==> src/rtl/register_write_arbiter.sv <==
`default_nettype none
// ============================================================================
// Module      : register_write_arbiter
// Description : Round-robin write arbiter for a 2**ADDR_WIDTH x DATA_WIDTH
//               register bank. Grants one requester per WRITE cycle, drives
//               the shared D bus and one-hot clock enables, and sequences a
//               one-cycle bank-wide clear that takes priority over writes.
// Revision    : 1.0 - initial release
// ============================================================================
module register_write_arbiter #(
  parameter int NUM_REQ    = 2,
  parameter int DATA_WIDTH = 8,
  parameter int ADDR_WIDTH = 2
) (
  input  logic                           clock,
  input  logic                           input_clear_n,
  input  logic [NUM_REQ-1:0]             input_req,
  input  logic [NUM_REQ*ADDR_WIDTH-1:0]  input_addr,
  input  logic [NUM_REQ*DATA_WIDTH-1:0]  input_data,
  input  logic                           input_clear_all,
  output logic [NUM_REQ-1:0]             output_grant,
  output logic [DATA_WIDTH-1:0]          output_d,
  output logic [(1<<ADDR_WIDTH)-1:0]     output_clock_enable,
  output logic                           output_clear,
  output logic                           output_busy
);

  localparam int NUM_REG   = 1 << ADDR_WIDTH;
  localparam int PTR_WIDTH = (NUM_REQ > 2) ? 2 : 1;
  // Wide enough to hold last (max 3) + offset (max 4) before the modulo fold
  localparam int SUM_WIDTH = PTR_WIDTH + 2;

  generate
    if (NUM_REQ < 2 || NUM_REQ > 4) begin : g_bad_num_req
      $error("register_write_arbiter: NUM_REQ must be in 2..4");
    end
  endgenerate

  typedef enum logic [1:0] {
    ST_IDLE  = 2'd0,
    ST_WRITE = 2'd1,
    ST_CLEAR = 2'd2
  } state_t;

  state_t                  state_q;
  logic [PTR_WIDTH-1:0]    last_q;
  logic                    clear_pending_q;
  logic [NUM_REQ-1:0]      grant_q;
  logic [DATA_WIDTH-1:0]   d_q;
  logic [NUM_REG-1:0]      ce_q;
  logic                    clear_q;
  logic                    busy_q;

  logic                    w_found;
  logic [PTR_WIDTH-1:0]    w_win;
  logic [SUM_WIDTH-1:0]    w_cand;
  logic [ADDR_WIDTH-1:0]   w_addr;
  logic [DATA_WIDTH-1:0]   w_data;

  // Round-robin search: first asserted request starting just after last winner
  always_comb begin
    w_found = 1'b0;
    w_win   = '0;
    w_cand  = '0;
    for (int k = 1; k <= NUM_REQ; k++) begin
      w_cand = SUM_WIDTH'(last_q) + SUM_WIDTH'(k);
      if (w_cand >= SUM_WIDTH'(NUM_REQ)) begin
        w_cand = w_cand - SUM_WIDTH'(NUM_REQ);
      end
      if (!w_found && input_req[w_cand[PTR_WIDTH-1:0]]) begin
        w_found = 1'b1;
        w_win   = w_cand[PTR_WIDTH-1:0];
      end
    end
  end

  // Select the winning requester's address and data slices
  always_comb begin
    w_addr = '0;
    w_data = '0;
    for (int i = 0; i < NUM_REQ; i++) begin
      if (w_win == PTR_WIDTH'(i)) begin
        w_addr = input_addr[i*ADDR_WIDTH +: ADDR_WIDTH];
        w_data = input_data[i*DATA_WIDTH +: DATA_WIDTH];
      end
    end
  end

  // Arbitration FSM; every output is loaded on the edge that enters its cycle
  always_ff @(posedge clock or negedge input_clear_n) begin
    if (!input_clear_n) begin
      state_q         <= ST_IDLE;
      last_q          <= PTR_WIDTH'(NUM_REQ - 1);
      clear_pending_q <= 1'b0;
      grant_q         <= '0;
      d_q             <= '0;
      ce_q            <= '0;
      clear_q         <= 1'b0;
      busy_q          <= 1'b0;
    end else begin
      case (state_q)
        ST_IDLE: begin
          if (clear_pending_q || input_clear_all) begin
            // Clear wins over any pending write request
            state_q         <= ST_CLEAR;
            clear_pending_q <= 1'b0;
            grant_q         <= '0;
            d_q             <= '0;
            ce_q            <= '1;
            clear_q         <= 1'b1;
            busy_q          <= 1'b1;
          end else if (w_found) begin
            state_q <= ST_WRITE;
            last_q  <= w_win;
            grant_q <= NUM_REQ'(1) << w_win;
            d_q     <= w_data;
            ce_q    <= NUM_REG'(1) << w_addr;
            clear_q <= 1'b0;
            busy_q  <= 1'b1;
          end else begin
            // Idle: D bus keeps its last value
            grant_q <= '0;
            ce_q    <= '0;
            clear_q <= 1'b0;
            busy_q  <= 1'b0;
          end
        end
        ST_WRITE, ST_CLEAR: begin
          // Single-cycle operation; a clear pulse seen now is deferred
          state_q <= ST_IDLE;
          grant_q <= '0;
          ce_q    <= '0;
          clear_q <= 1'b0;
          if (input_clear_all) begin
            clear_pending_q <= 1'b1;
          end
          busy_q <= clear_pending_q | input_clear_all;
        end
        default: begin
          state_q <= ST_IDLE;
          grant_q <= '0;
          ce_q    <= '0;
          clear_q <= 1'b0;
          busy_q  <= clear_pending_q;
        end
      endcase
    end
  end

  assign output_grant        = grant_q;
  assign output_d            = d_q;
  assign output_clock_enable = ce_q;
  assign output_clear        = clear_q;
  assign output_busy         = busy_q;

endmodule
`default_nettype wire
==> config.mk <==
export PLATFORM = asap7
export DESIGN_NAME = register_write_arbiter
export DESIGN_NICKNAME = d
export VERILOG_FILES = /design/src/rtl/register_write_arbiter.sv
export SDC_FILE = /design/constraint.sdc
export NUM_CORES = 1
export LEC_CHECK = 0
export ABC_CLOCK_PERIOD_IN_PS = 425
export BUFFER_PORTS_ARGS = -buffer_cell BUFx3_ASAP7_75t_R
export CORE_MARGIN = 1.5
export CORE_UTILIZATION = 56
export CORNER = BC
export CTS_BUF_LIST = BUFx4_ASAP7_75t_R
export CTS_CLUSTER_SIZE = 14
export DETAILED_ROUTE_END_ITERATION = 8
export GPL_ROUTABILITY_DRIVEN = 0
export PLACE_DENSITY = 0.88
export SLEW_MARGIN = 15
export SYNTH_ARGS = -nofsm -noshare
export SYNTH_HDL_FRONTEND = slang
export SYNTH_SLANG_ARGS = --single-unit
==> constraint.sdc <==
# times in ps, capacitances in fF
create_clock -name clock -period 425 [get_ports clock]
set_input_delay 63.75 -clock clock [delete_from_list [all_inputs] [get_ports clock]]
set_output_delay 63.75 -clock clock [all_outputs]
set_load 3 [all_outputs]
# Yosys cells after proc, flatten, opt, wreduce, memory -nomap -nowiden
# Cells that the tools add are included.
# classes
eq_ne	5
muxes	31
magnitude_cmp	4
div	0
n_reduce_logical	10
multipliers	0
shifts	2
bitwise_logic	2
add_sub_neg	4
# op_table
op	count
$mux 8	3
$mux 1	16
$mux 2	7
$mux 4	3
$reduce_and 3->1	2
$lt 1x2->1 const B	2
$ne 2x2->1 const B	2
$pmux 1 s2	2
$reduce_bool 2->1	2
$shl 1x2->4 const A	1
$add 1x2->3 const B	1
$ge 3x2->1 const B	1
$ne 3x3->1 const B	1
$add 1x1->2 const B	1
$eq 2x1->1 const B	1
$eq 2x2->1 const B	1
$ge 2x2->1 const B	1
$logic_not 2->1	1
$reduce_and 2->1	1
$reduce_or 2->1	1
$shl 1x1->2 const A	1
$sub 1x1->1 const B	2
$logic_and 1x1->1	1
$logic_not 1->1	1
other kinds (3)	3
# word_totals
inputBits	25
latchBits	0
romBits	0
n_memories	0
elab_cells	66
out_inout_bits	16
regBits	20
mem_bits_rw	0

# Longest topological paths before layout
# Gate-level depths: netlist of the first run.
# logic_depth
ltp_word	14
ltp_mapped	5
ltp_nobuf	4

# Worst setup path before layout of the first run
# Ideal clock, no wire load.
# synth_path
path_kind	input port to flip-flop
start	input input_req[0]
end	register ce_q[0], in the netlist output_clock_enable[0]
setup_ps	14.6
slack_ps	252.3
path_stages	5
path_buffers	1
arrival_time_ps	158.1
required_ps	410.4
path_cell_list	OR2x2 > AND5x2 > BUFx6f > AND4x1 > OR3x2
# synth_between
elab_chain_cells	11
word_cells_on_any_way	15
cone_classes	shift: 1; mux: 12; reduce/logical: 2
# synth_rtl
element	line	source
start: declaration	17	input logic [NUM_REQ-1:0] input_req,
$mux 1 (not written as such) (2 in a row)	70	if (!w_found && input_req[w_cand[PTR_WIDTH-1:0]]) begin
$mux 1	70	
$logic_not 1->1	70	
$logic_and 1x1->1	70	
$mux 1	70	
$mux 2	82	if (w_win == PTR_WIDTH'(i)) begin
$shl 1x2->4	117	ce_q <= NUM_REG'(1) << w_addr;
$mux 4 (*)	112	end else if (w_found) begin
$mux 4 (*)	103	if (clear_pending_q || input_clear_all) begin
$mux 4 (*)	101	case (state_q)
end signal: assignment	117	
end: declaration	50	logic [NUM_REG-1:0] ce_q;
# Mark *: on every way between the ends. The rest lies on a longest branch, timed or not. The select of a mux whose other input is x is not followed.
# A chain may end at the register's enable or synchronous reset.

# Worst setup path after layout of the first run
# layout_path
start	register d_q[1], in the netlist output_d[1]
end	output output_d[1]
# layout_lines
element	line	source
start: declaration	49	logic [DATA_WIDTH-1:0] d_q;
start signal: assignment	116	d_q <= w_data;
end: declaration	22	output logic [DATA_WIDTH-1:0] output_d,
# No word-level cell between the ends.

==> out/qor.csv, run 1 <==
metric,value,unit
status,finished clean,
internal_power,197,uW
cts.clk_slew.worst_paths,17,ps
leakagePower,0.00957,uW
skew,1.28,ps
ff2ff_path_depth,3,
cts-htree-levels,1,
diodes,0,
yosysMostFrequentCell,INVx1,
synth_area,15.1,um^2
hold_viol,0,
drive_above_1_share,41.0,%
final_cells,197,
design_area,20.3,um^2
place_area,20.0,um^2
wl,315,um
p_sw,119,uW
cp-start-kind,flip-flop,
p_seq_share,39.7,%
synth_area_per_cell,0.146,um^2
ys_seq_area_share,50.3,%
placed_cells,193,
synth_top_area_cell,DFFASRHQNx1,
cts_tree,built,
worst_ep_required_time,361,ps
synth_seq_cells,20,
worstMarginPinSlew,72.3,ps
clock_latency,38,ps
design.die.area,67.0,um^2
first_pass_iters,2,
rsz0062_at_grt,false,
relSlewSlack,77.4,%
critical_path_class,reg -> out,
finalCritPeriodShare,40.3,%
grt_pass1_wl,524,um
ys_async_sr_fraction,100,%
synth_top_flop_cell,DFFASRHQNx1,
wl_m2,93,um
fin_tns_setup,0,ps
core_area,24.9,um^2
die_y,8.19,um
worst-path-max-fanout,2,
drc,0,
area_growth,35.0,%
grt_max_degree,21,
cts_made_buffers,3,
post-route-util,81.6,%
antenna_violating_nets_post_route,0,
grt_pass1_vias,1173,
post_cts_resized,0,
finalMaxSlewViolations,0,
reg2reg_slack,259,ps
avgViaCountPerCell,5.93,
total_power,316,uW
fp-row-count,18,
synth.distinct_cells,24,
first_iter_violations,36,
numClockSinks,20,
routedWlPerCell,1.60,um
cts_setup_buffers,0,
io_pins,41,
die_w,8.19,um
start_util,60.4,%
cp.arrival,108,ps
grtUsageTotal,6.00,%
cts_buffer_depth,2,
finalCriticalPeriod,171,ps
dr_wl_m4,29,um
vias,1169,
ir_worst_vdd,8.69,mV
finalSetupViolCount,0,
r2r-start,last_q$_DFFE_PN1P_,
synthTopCellsByArea,"DFFASRHQNx1, AO22x1, INVx1, OA211x2, AND4x1",
drv_cap,0,
synth_top_area_share,50.3,%
timing.rr.end,output_clock_enable[0]$_DFF_PN0_,
endpoint_kind,output pin,
power.share.combinational,47.7,%
synth_commonest_cells,"INVx1, DFFASRHQNx1, AO21x1",
cts_hold_buffers,0,
grt-ovfl-total,0,
max_clock_freq,5.84,GHz
numPortBuffers,40,
min_path_type,in -> async,
nets,187,
wl_m3,165,um
hpwl,257,um
power.density,15600,nW/um^2
clockRootBuffer,BUFx4,
yosysWarnings,1,
synth_cells,103,
clkPwrFrac,12.7,%
switching_share,37.7,%
registers in the layout (all words and copies together) (netlist names):
name	cells
clear_pending_q	1
last_q	1
output_busy	1
output_clear	1
output_clock_enable	4
output_d	8
output_grant	2
state_q	2
worst max-delay path, stage by stage, from the launching register on:
cell	delay (ps)
DFFASRHQNx1	42
INVx1	11
BUFx3	16
cell families (layout without fill, tap and decap cells):
group	after synthesis	after routing	synth area share, %
buf+inv	28	67	9.87
simple gates	24	24	17.3
other cells	1	20	0.290
flops	20	20	50.3
compound gates	30	30	22.2
power groups by stage:
stage / sequential, uW / combinational, uW / clock [uW]
2_1_floorplan: 122 / 109 / 0
5_1_grt: 127 / 157 / 43.4
6_report: 125 / 151 / 40.1
3_3_place_gp: 127 / 149 / 0
3_5_place_dp: 127 / 151 / 0
4_1_cts: 126 / 152 / 40.0
per-layer routing:
layer	part of all wire (%)	up-vias	GRT usage, %
M1	-	448	-
M2	30	592	11.8
M3	52	100	12.6
M4	9.2	29	1.57
M5	8.3	0	3.38
M6	0	0	0
M7	0	-	0
placed cells by master, fill, tap and decap left out, types with 4 or more instances in the layout:
master | Yosys | routed
AO21x1 | 9 | 9
OR2x2 | 4 | 4
INVx1 | 22 | 22
BUFx3 | 2 | 40
OR3x2 | 4 | 4
OA211x2 | 8 | 8
TIEHIx1 | 1 | 20
AND4x1 | 8 | 8
AO22x1 | 8 | 8
DFFASRHQNx1 | 20 | 20
worst max path at each step:
stage,cells past startpoint,slack (ps),from,end
CTS,2,253,output_d[1]$_DFFE_PN0P_,output_d[1]
global route,2,249,output_d[1]$_DFFE_PN0P_,output_d[1]
global placement,5,224,input_req[1],output_clock_enable[1]$_DFF_PN0_
finish,2,254,output_d[1]$_DFFE_PN0P_,output_d[1]
floorplan,5,252,input_req[0],output_clock_enable[0]$_DFF_PN0_
detailed placement,5,222,input_req[1],output_clock_enable[3]$_DFF_PN0_
per-stage QoR:
stage,hold slack [ps],setup slack [ps]
floorplan,38.0,252
global placement,47.7,224
detailed placement,47.7,222
CTS,26.5,253
global route,24.4,249
finish,24.3,254
area by class of cell:
class	instances	area [um^2]
clock inverter	1	0.0583
multi-input combinational	54	5.95
tie	20	0.875
fill	122	4.59
tap	36	1.05
timing repair buffer	40	3.50
sequential	20	7.58
inverter	23	1.02
clock buffer	3	0.306
Power figures use the tool's default switching activity.
==> run 2, diff against run 1 <==
--- a/config.mk
+++ b/config.mk
@@ -5,16 +5,16 @@
 export SDC_FILE = /design/constraint.sdc
 export NUM_CORES = 1
 export LEC_CHECK = 0
-export ABC_CLOCK_PERIOD_IN_PS = 425
+export ABC_CLOCK_PERIOD_IN_PS = 150
 export BUFFER_PORTS_ARGS = -buffer_cell BUFx3_ASAP7_75t_R
 export CORE_MARGIN = 1.5
-export CORE_UTILIZATION = 56
+export CORE_UTILIZATION = 47
 export CORNER = BC
 export CTS_BUF_LIST = BUFx4_ASAP7_75t_R
 export CTS_CLUSTER_SIZE = 14
 export DETAILED_ROUTE_END_ITERATION = 8
 export GPL_ROUTABILITY_DRIVEN = 0
-export PLACE_DENSITY = 0.88
+export PLACE_DENSITY = 0.79
 export SLEW_MARGIN = 15
 export SYNTH_ARGS = -nofsm -noshare
 export SYNTH_HDL_FRONTEND = slang
==> constraint.sdc (replaced) <==
# times in ps, capacitances in fF
create_clock -name clock -period 150 [get_ports clock]
set_input_delay 22.5 -clock clock [delete_from_list [all_inputs] [get_ports clock]]
set_output_delay 22.5 -clock clock [all_outputs]
set_load 3 [all_outputs]
==> out/qor.csv, run 2 (synthesized netlist as in run 1, its figures left out) <==
metric,value,unit,change
rsz0062_at_grt,true,,was false
cp.arrival,173,ps,was 108 ps
nets,201,,was 187
min_path_type,in -> async,,unchanged
cp-start-kind,flip-flop,,unchanged
die_w,8.66,um,was 8.19 um
status,finished clean,,unchanged
cts_buffer_depth,2,,unchanged
skew,1.94,ps,was 1.28 ps
finalSetupViolCount,0,,unchanged
area_growth,43.6,%,was 35.0%
relSlewSlack,79.0,%,was 77.4%
clockRootBuffer,BUFx4,,unchanged
cts_tree,built,,unchanged
design_area,21.6,um^2,was 20.3 um^2
slowest_delay,52,ps,was 42 ps
drv_cap,0,,unchanged
worst-path-max-fanout,8,,was 2
cts-htree-levels,1,,unchanged
finalCritPeriodShare,97.7,%,
drc,0,,unchanged
grt_busiest_layer,M3,,unchanged
vias,1248,,was 1169
hold_viol,0,,unchanged
routedWlPerCell,1.61,um,was 1.60 um
post_cts_resized,0,,unchanged
timing.rr.end,output_d[4]$_DFFE_PN0P_,,was output_clock_enable[0]$_DFF_PN0_
path_cells,"INVx1, OR3x1, NAND3x1, AO22x1",,"was INVx1, BUFx3"
critical_path_class,reg -> reg,,was reg -> out
final_common_cell,BUFx3,,unchanged
drive_above_1_share,45.7,%,was 41.0%
numClockSinks,20,,unchanged
first_iter_violations,11,,was 36
start_util,49.7,%,was 60.4%
r2r-start,clear_pending_q$_DFFE_PN0P_,,was last_q$_DFFE_PN1P_
wl,347,um,was 315 um
cts.clk_slew.worst_paths,17,ps,about the same
avgViaCountPerCell,5.80,,was 5.93
grt_max_degree,20,,was 21
placed_cells,205,,was 193
grt-ovfl-total,0,,unchanged
fp-row-count,20,,was 18
grt_pass1_wl,556,um,was 524 um
die_y,8.66,um,was 8.19 um
final_cells,215,,was 197
reg2reg_slack,3,ps,was 259 ps
power.density,43900,nW/um^2,was 15600 nW/um^2
design.die.area,75.0,um^2,was 67.0 um^2
finalMaxSlewViolations,0,,unchanged
worst_ep_required_time,176,ps,was 361 ps
grtUsagem4,1.77,%,was 1.57%
worstMarginPinSlew,67.1,ps,was 72.3 ps
hpwl,281,um,was 257 um
leakagePower,0.0105,uW,was 0.00957 uW
layout_common_cells,"BUFx3, INVx1, DFFASRHQNx1, TIEHIx1, AO21x1",,unchanged
grt_pass1_vias,1238,,was 1173
place_area,20.8,um^2,was 20.0 um^2
ff2ff_path_depth,4,,was 3
numPortBuffers,40,,unchanged
gr-usage-m2,9.49,%,was 11.8%
grtUsageTotal,5.66,%,was 6.00%
largest_register_ffs,8,,unchanged
core_area,30.3,um^2,was 24.9 um^2
ir_worst_vdd,28.0,mV,was 8.69 mV
endpoint_kind,flip-flop,,was output pin
first_pass_iters,2,,unchanged
diodes,0,,unchanged
max_clock_freq,6.83,GHz,
grt_use_m3,12.6,%,about the same
io_pins,41,,unchanged
finalCriticalPeriod,147,ps,
cp_slowest_cell,DFFASRHQNx1,,unchanged
clock_latency,39,ps,was 38 ps
cts_made_buffers,3,,unchanged
antenna_violating_nets_post_route,0,,unchanged
-- run 2: worst max-delay path by stage --
stage,from,endpoint,cells after the start
final,clear_pending_q$_DFFE_PN0P_,output_d[4]$_DFFE_PN0P_,4
after detailed placement,clear_pending_q$_DFFE_PN0P_,output_d[4]$_DFFE_PN0P_,4
after global routing,clear_pending_q$_DFFE_PN0P_,output_d[2]$_DFFE_PN0P_,4
after CTS,clear_pending_q$_DFFE_PN0P_,output_d[4]$_DFFE_PN0P_,4
after floorplan,state_q[0]$_DFFE_PN0P_,output_clock_enable[0]$_DFF_PN0_,4
after global placement,clear_pending_q$_DFFE_PN0P_,output_d[3]$_DFFE_PN0P_,4
-- run 2: metal layers --
metal	share of wire [%]	up-vias	wire (um)
M2	29	660	101
M4	8.1	33	28
M5	7.5	0	26
M1	-	476	-
M6	0	0	0
M3	55	79	190
M7	0	-	0
-- run 2: what timing repair did --
action                     CTS  global route
setup buffers                1             1
gates cloned                 0             0
pin swaps                    1             0
hold buffers                 4             0
setup endpoints to repair    8             8
hold endpoints to repair    20             0
-- run 2: through the flow --
step | hold slack (ps) | setup slack, ps | utilization, % | TNS, ps | power, uW
floorplan | -3.29 | 0.607 | - | 0 | 654
global placement | 26.2 | 0.388 | 68.6 | 0 | 814
detailed placement | 26.3 | -2.85 | 68.6 | -17.3 | 822
CTS | 3.95 | 1.95 | 71.0 | 0 | 945
global route | 3.89 | -0.935 | 71.3 | -3.34 | 980
finish | 4.75 | 3.48 | 71.3 | 0 | 949
-- run 2: cell type report --
| class | count | area (um^2) |
|---|---|---|
| fill | 165 | 8.70 |
| sequential | 20 | 7.58 |
| multi-input combinational | 54 | 5.95 |
| timing repair buffer | 54 | 4.67 |
| tap | 40 | 1.17 |
| inverter | 23 | 1.02 |
| tie | 20 | 0.875 |
| clock buffer | 3 | 0.306 |
| clock inverter | 1 | 0.0583 |
-- run 2: power by group --
part	internal [uW]	total, uW	switching (uW)
Clock	50.4	114	64.0
Sequential	297	335	37.6
Combinational	251	499	249
Total	598	949	350
-- run 2: critical path: cells and delay by family, from the launching register on --
family | cells | cell delay (ps)
AO/OA/AOI/OAI | 1 | 24
buffers and inverters | 1 | 12
flip-flops | 1 | 52
AND/OR/NAND/NOR | 2 | 46
==> run 3, diff against run 2 <==
--- a/config.mk
+++ b/config.mk
@@ -6,15 +6,16 @@
 export NUM_CORES = 1
 export LEC_CHECK = 0
 export ABC_CLOCK_PERIOD_IN_PS = 150
-export BUFFER_PORTS_ARGS = -buffer_cell BUFx3_ASAP7_75t_R
 export CORE_MARGIN = 1.5
-export CORE_UTILIZATION = 47
+export CORE_UTILIZATION = 57
 export CORNER = BC
 export CTS_BUF_LIST = BUFx4_ASAP7_75t_R
-export CTS_CLUSTER_SIZE = 14
+export CTS_CLUSTER_SIZE = 30
 export DETAILED_ROUTE_END_ITERATION = 8
+export DONT_BUFFER_PORTS = 1
 export GPL_ROUTABILITY_DRIVEN = 0
-export PLACE_DENSITY = 0.79
+export PLACE_DENSITY = 0.78
+export SETUP_SLACK_MARGIN = 30.0
 export SLEW_MARGIN = 15
 export SYNTH_ARGS = -nofsm -noshare
 export SYNTH_HDL_FRONTEND = slang
==> out/qor.csv, run 3 (synthesized netlist as in run 1, its figures left out) <==
metric,value,unit,change
status,finished clean,,unchanged
whs,0.968,ps,was 4.75 ps
first_pass_iters,4,,was 2
numClockSinks,20,,unchanged
endpoint_kind,flip-flop,,unchanged
wl,344,um,was 347 um
critical_path_class,reg -> reg,,unchanged
ir_worst_vdd,20.7,mV,was 28.0 mV
fin_tns_setup,0,ps,unchanged
diodes,0,,unchanged
grt_pass1_vias,1140,,was 1238
r2r-start,clear_pending_q$_DFFE_PN0P_,,unchanged
nets,172,,was 201
drc,0,,unchanged
timing.rr.end,last_q$_DFFE_PN1P_,,was output_d[4]$_DFFE_PN0P_
max_clock_freq,6.88,GHz,was 6.83 GHz
finalCritPeriodShare,97.0,%,was 97.7%
drive_above_1_share,42.5,%,was 45.7%
cts_made_buffers,3,,unchanged
finalSetupViolCount,0,,unchanged
core_area,24.7,um^2,was 30.3 um^2
clkPwrFrac,12.6,%,was 12.1%
layout_common_cells,"DFFASRHQNx1, TIEHIx1, INVx2",,"was BUFx3, INVx1, DFFASRHQNx1, TIEHIx1, AO21x1"
worstMarginPinSlew,64.0,ps,was 67.1 ps
internal_power,539,uW,was 598 uW
start_util,61.1,%,was 49.7%
relSlewSlack,80.0,%,was 79.0%
area_growth,27.2,%,was 43.6%
reg2reg_slack,5,ps,was 3 ps
finalCriticalPeriod,145,ps,was 147 ps
cts_buffer_depth,2,,unchanged
clock_latency,39,ps,about the same
worst-path-max-fanout,5,,was 8
numPortBuffers,0,,was 40
largest_register_ffs,8,,unchanged
routedWlPerCell,1.89,um,was 1.61 um
skew,1.86,ps,was 1.94 ps
die_y,8.14,um,was 8.66 um
grt-ovfl-total,0,,unchanged
power.density,46800,nW/um^2,was 43900 nW/um^2
min_path_type,in -> async,,unchanged
ff2ff_path_depth,5,,was 4
avgViaCountPerCell,6.41,,was 5.80
cts_tree,built,,unchanged
leakagePower,0.00865,uW,was 0.0105 uW
power.share.combinational,48.8,%,was 52.6%
hpwl,249,um,was 281 um
vias,1166,,was 1248
drv_cap,0,,unchanged
total_power,896,uW,was 949 uW
finalMaxSlewViolations,0,,unchanged
cp.arrival,173,ps,about the same
cp-start-kind,flip-flop,,unchanged
grtUsageTotal,6.07,%,was 5.66%
rsz0062_at_grt,true,,unchanged
first_iter_violations,25,,was 11
grt_max_degree,21,,was 20
cts.clk_slew.worst_paths,17,ps,about the same
worst_ep_required_time,178,ps,was 176 ps
hold_viol,0,,unchanged
design.die.area,66.3,um^2,was 75.0 um^2
grt_pass1_wl,517,um,was 556 um
fp-row-count,18,,was 20
p_sw,356,uW,was 350 uW
clockRootBuffer,BUFx4,,unchanged
cts-htree-levels,1,,unchanged
switching_share,39.8,%,was 36.9%
die_w,8.14,um,was 8.66 um
antenna_violating_nets_post_route,0,,unchanged
io_pins,41,,unchanged
p_seq_share,38.6,%,was 35.3%
run 3: cell types whose count changed in the layout (fill, tap and decap cells not counted):
cell	delta
INVx2	+11
NAND2x2	+1
BUFx6f	+1
AND5x1	+1
BUFx3	-39
NAND2x1	-1
INVx1	-11
BUFx2	+8
run 3: worst max-delay path: stages, from the launching register on:
cell and delay (ps):
DFFASRHQNx1 44, BUFx3 17, AND5x2 29, BUFx3 17
AND2x4 13, OR2x2 13
run 3: power by group through the flow:
stage	Clock [uW]	Combinational [uW]	Sequential (uW)
final	113	437	346
after global routing	119	453	349
after CTS	112	385	337
after detailed placement	0	361	344
after global placement	0	356	342
after floorplan	0	309	345
run 3: routing by layer:
| metal | vias to the layer above | wire length, um | GRT usage [%] |
|---|---|---|---|
| M1 | 422 | - | - |
| M2 | 603 | 100 | 10.7 |
| M3 | 112 | 162 | 12.3 |
| M4 | 29 | 47 | 3.23 |
| M5 | 0 | 33 | 3.66 |
| M6 | 0 | 0 | 0 |
| M7 | - | 0 | 0 |
run 3: layout make-up:
type / instances / area, um^2
sequential: 20 / 7.58
multi-input combinational: 55 / 6.12
fill: 111 / 5.51
timing repair buffer: 24 / 1.98
inverter: 23 / 1.18
tap: 36 / 1.05
tie: 20 / 0.875
clock buffer: 3 / 0.306
clock inverter: 1 / 0.0583
run 3: per-stage QoR:
| step | cell area (um^2) | cells | util, % | setup WS [ps] |
|---|---|---|---|---|
| after floorplan | 15.9 | 122 | - | 1.85 |
| after global placement | 17.1 | 160 | 69.3 | 6.70 |
| after detailed placement | 17.1 | 160 | 69.3 | 4.61 |
| after CTS | 18.4 | 177 | 74.8 | 4.71 |
| after global routing | 19.2 | 182 | 77.7 | 1.96 |
| final | 19.2 | 182 | 77.7 | 4.55 |
run 3: how the worst max path moves through the flow:
stage / startpoint / endpoint / slack (ps) / depth (start not counted)
final: clear_pending_q$_DFFE_PN0P_ / last_q$_DFFE_PN1P_ / 5 / 5
after global routing: clear_pending_q$_DFFE_PN0P_ / last_q$_DFFE_PN1P_ / 2 / 5
after CTS: state_q[0]$_DFFE_PN0P_ / output_d[5]$_DFFE_PN0P_ / 5 / 3
after detailed placement: clear_pending_q$_DFFE_PN0P_ / output_d[5]$_DFFE_PN0P_ / 5 / 3
after global placement: clear_pending_q$_DFFE_PN0P_ / output_d[5]$_DFFE_PN0P_ / 7 / 3
after floorplan: state_q[1]$_DFFE_PN0P_ / output_clock_enable[2]$_DFF_PN0_ / 2 / 4
run 3: repair_timing:
item,4_1_cts,5_1_grt
endpoints found under the setup margin,20,29
endpoints found under the hold margin,33,0
resized for setup,2,12
hold buffers,12,0
pin swaps,1,5
setup buffers,1,4
cloned,0,1
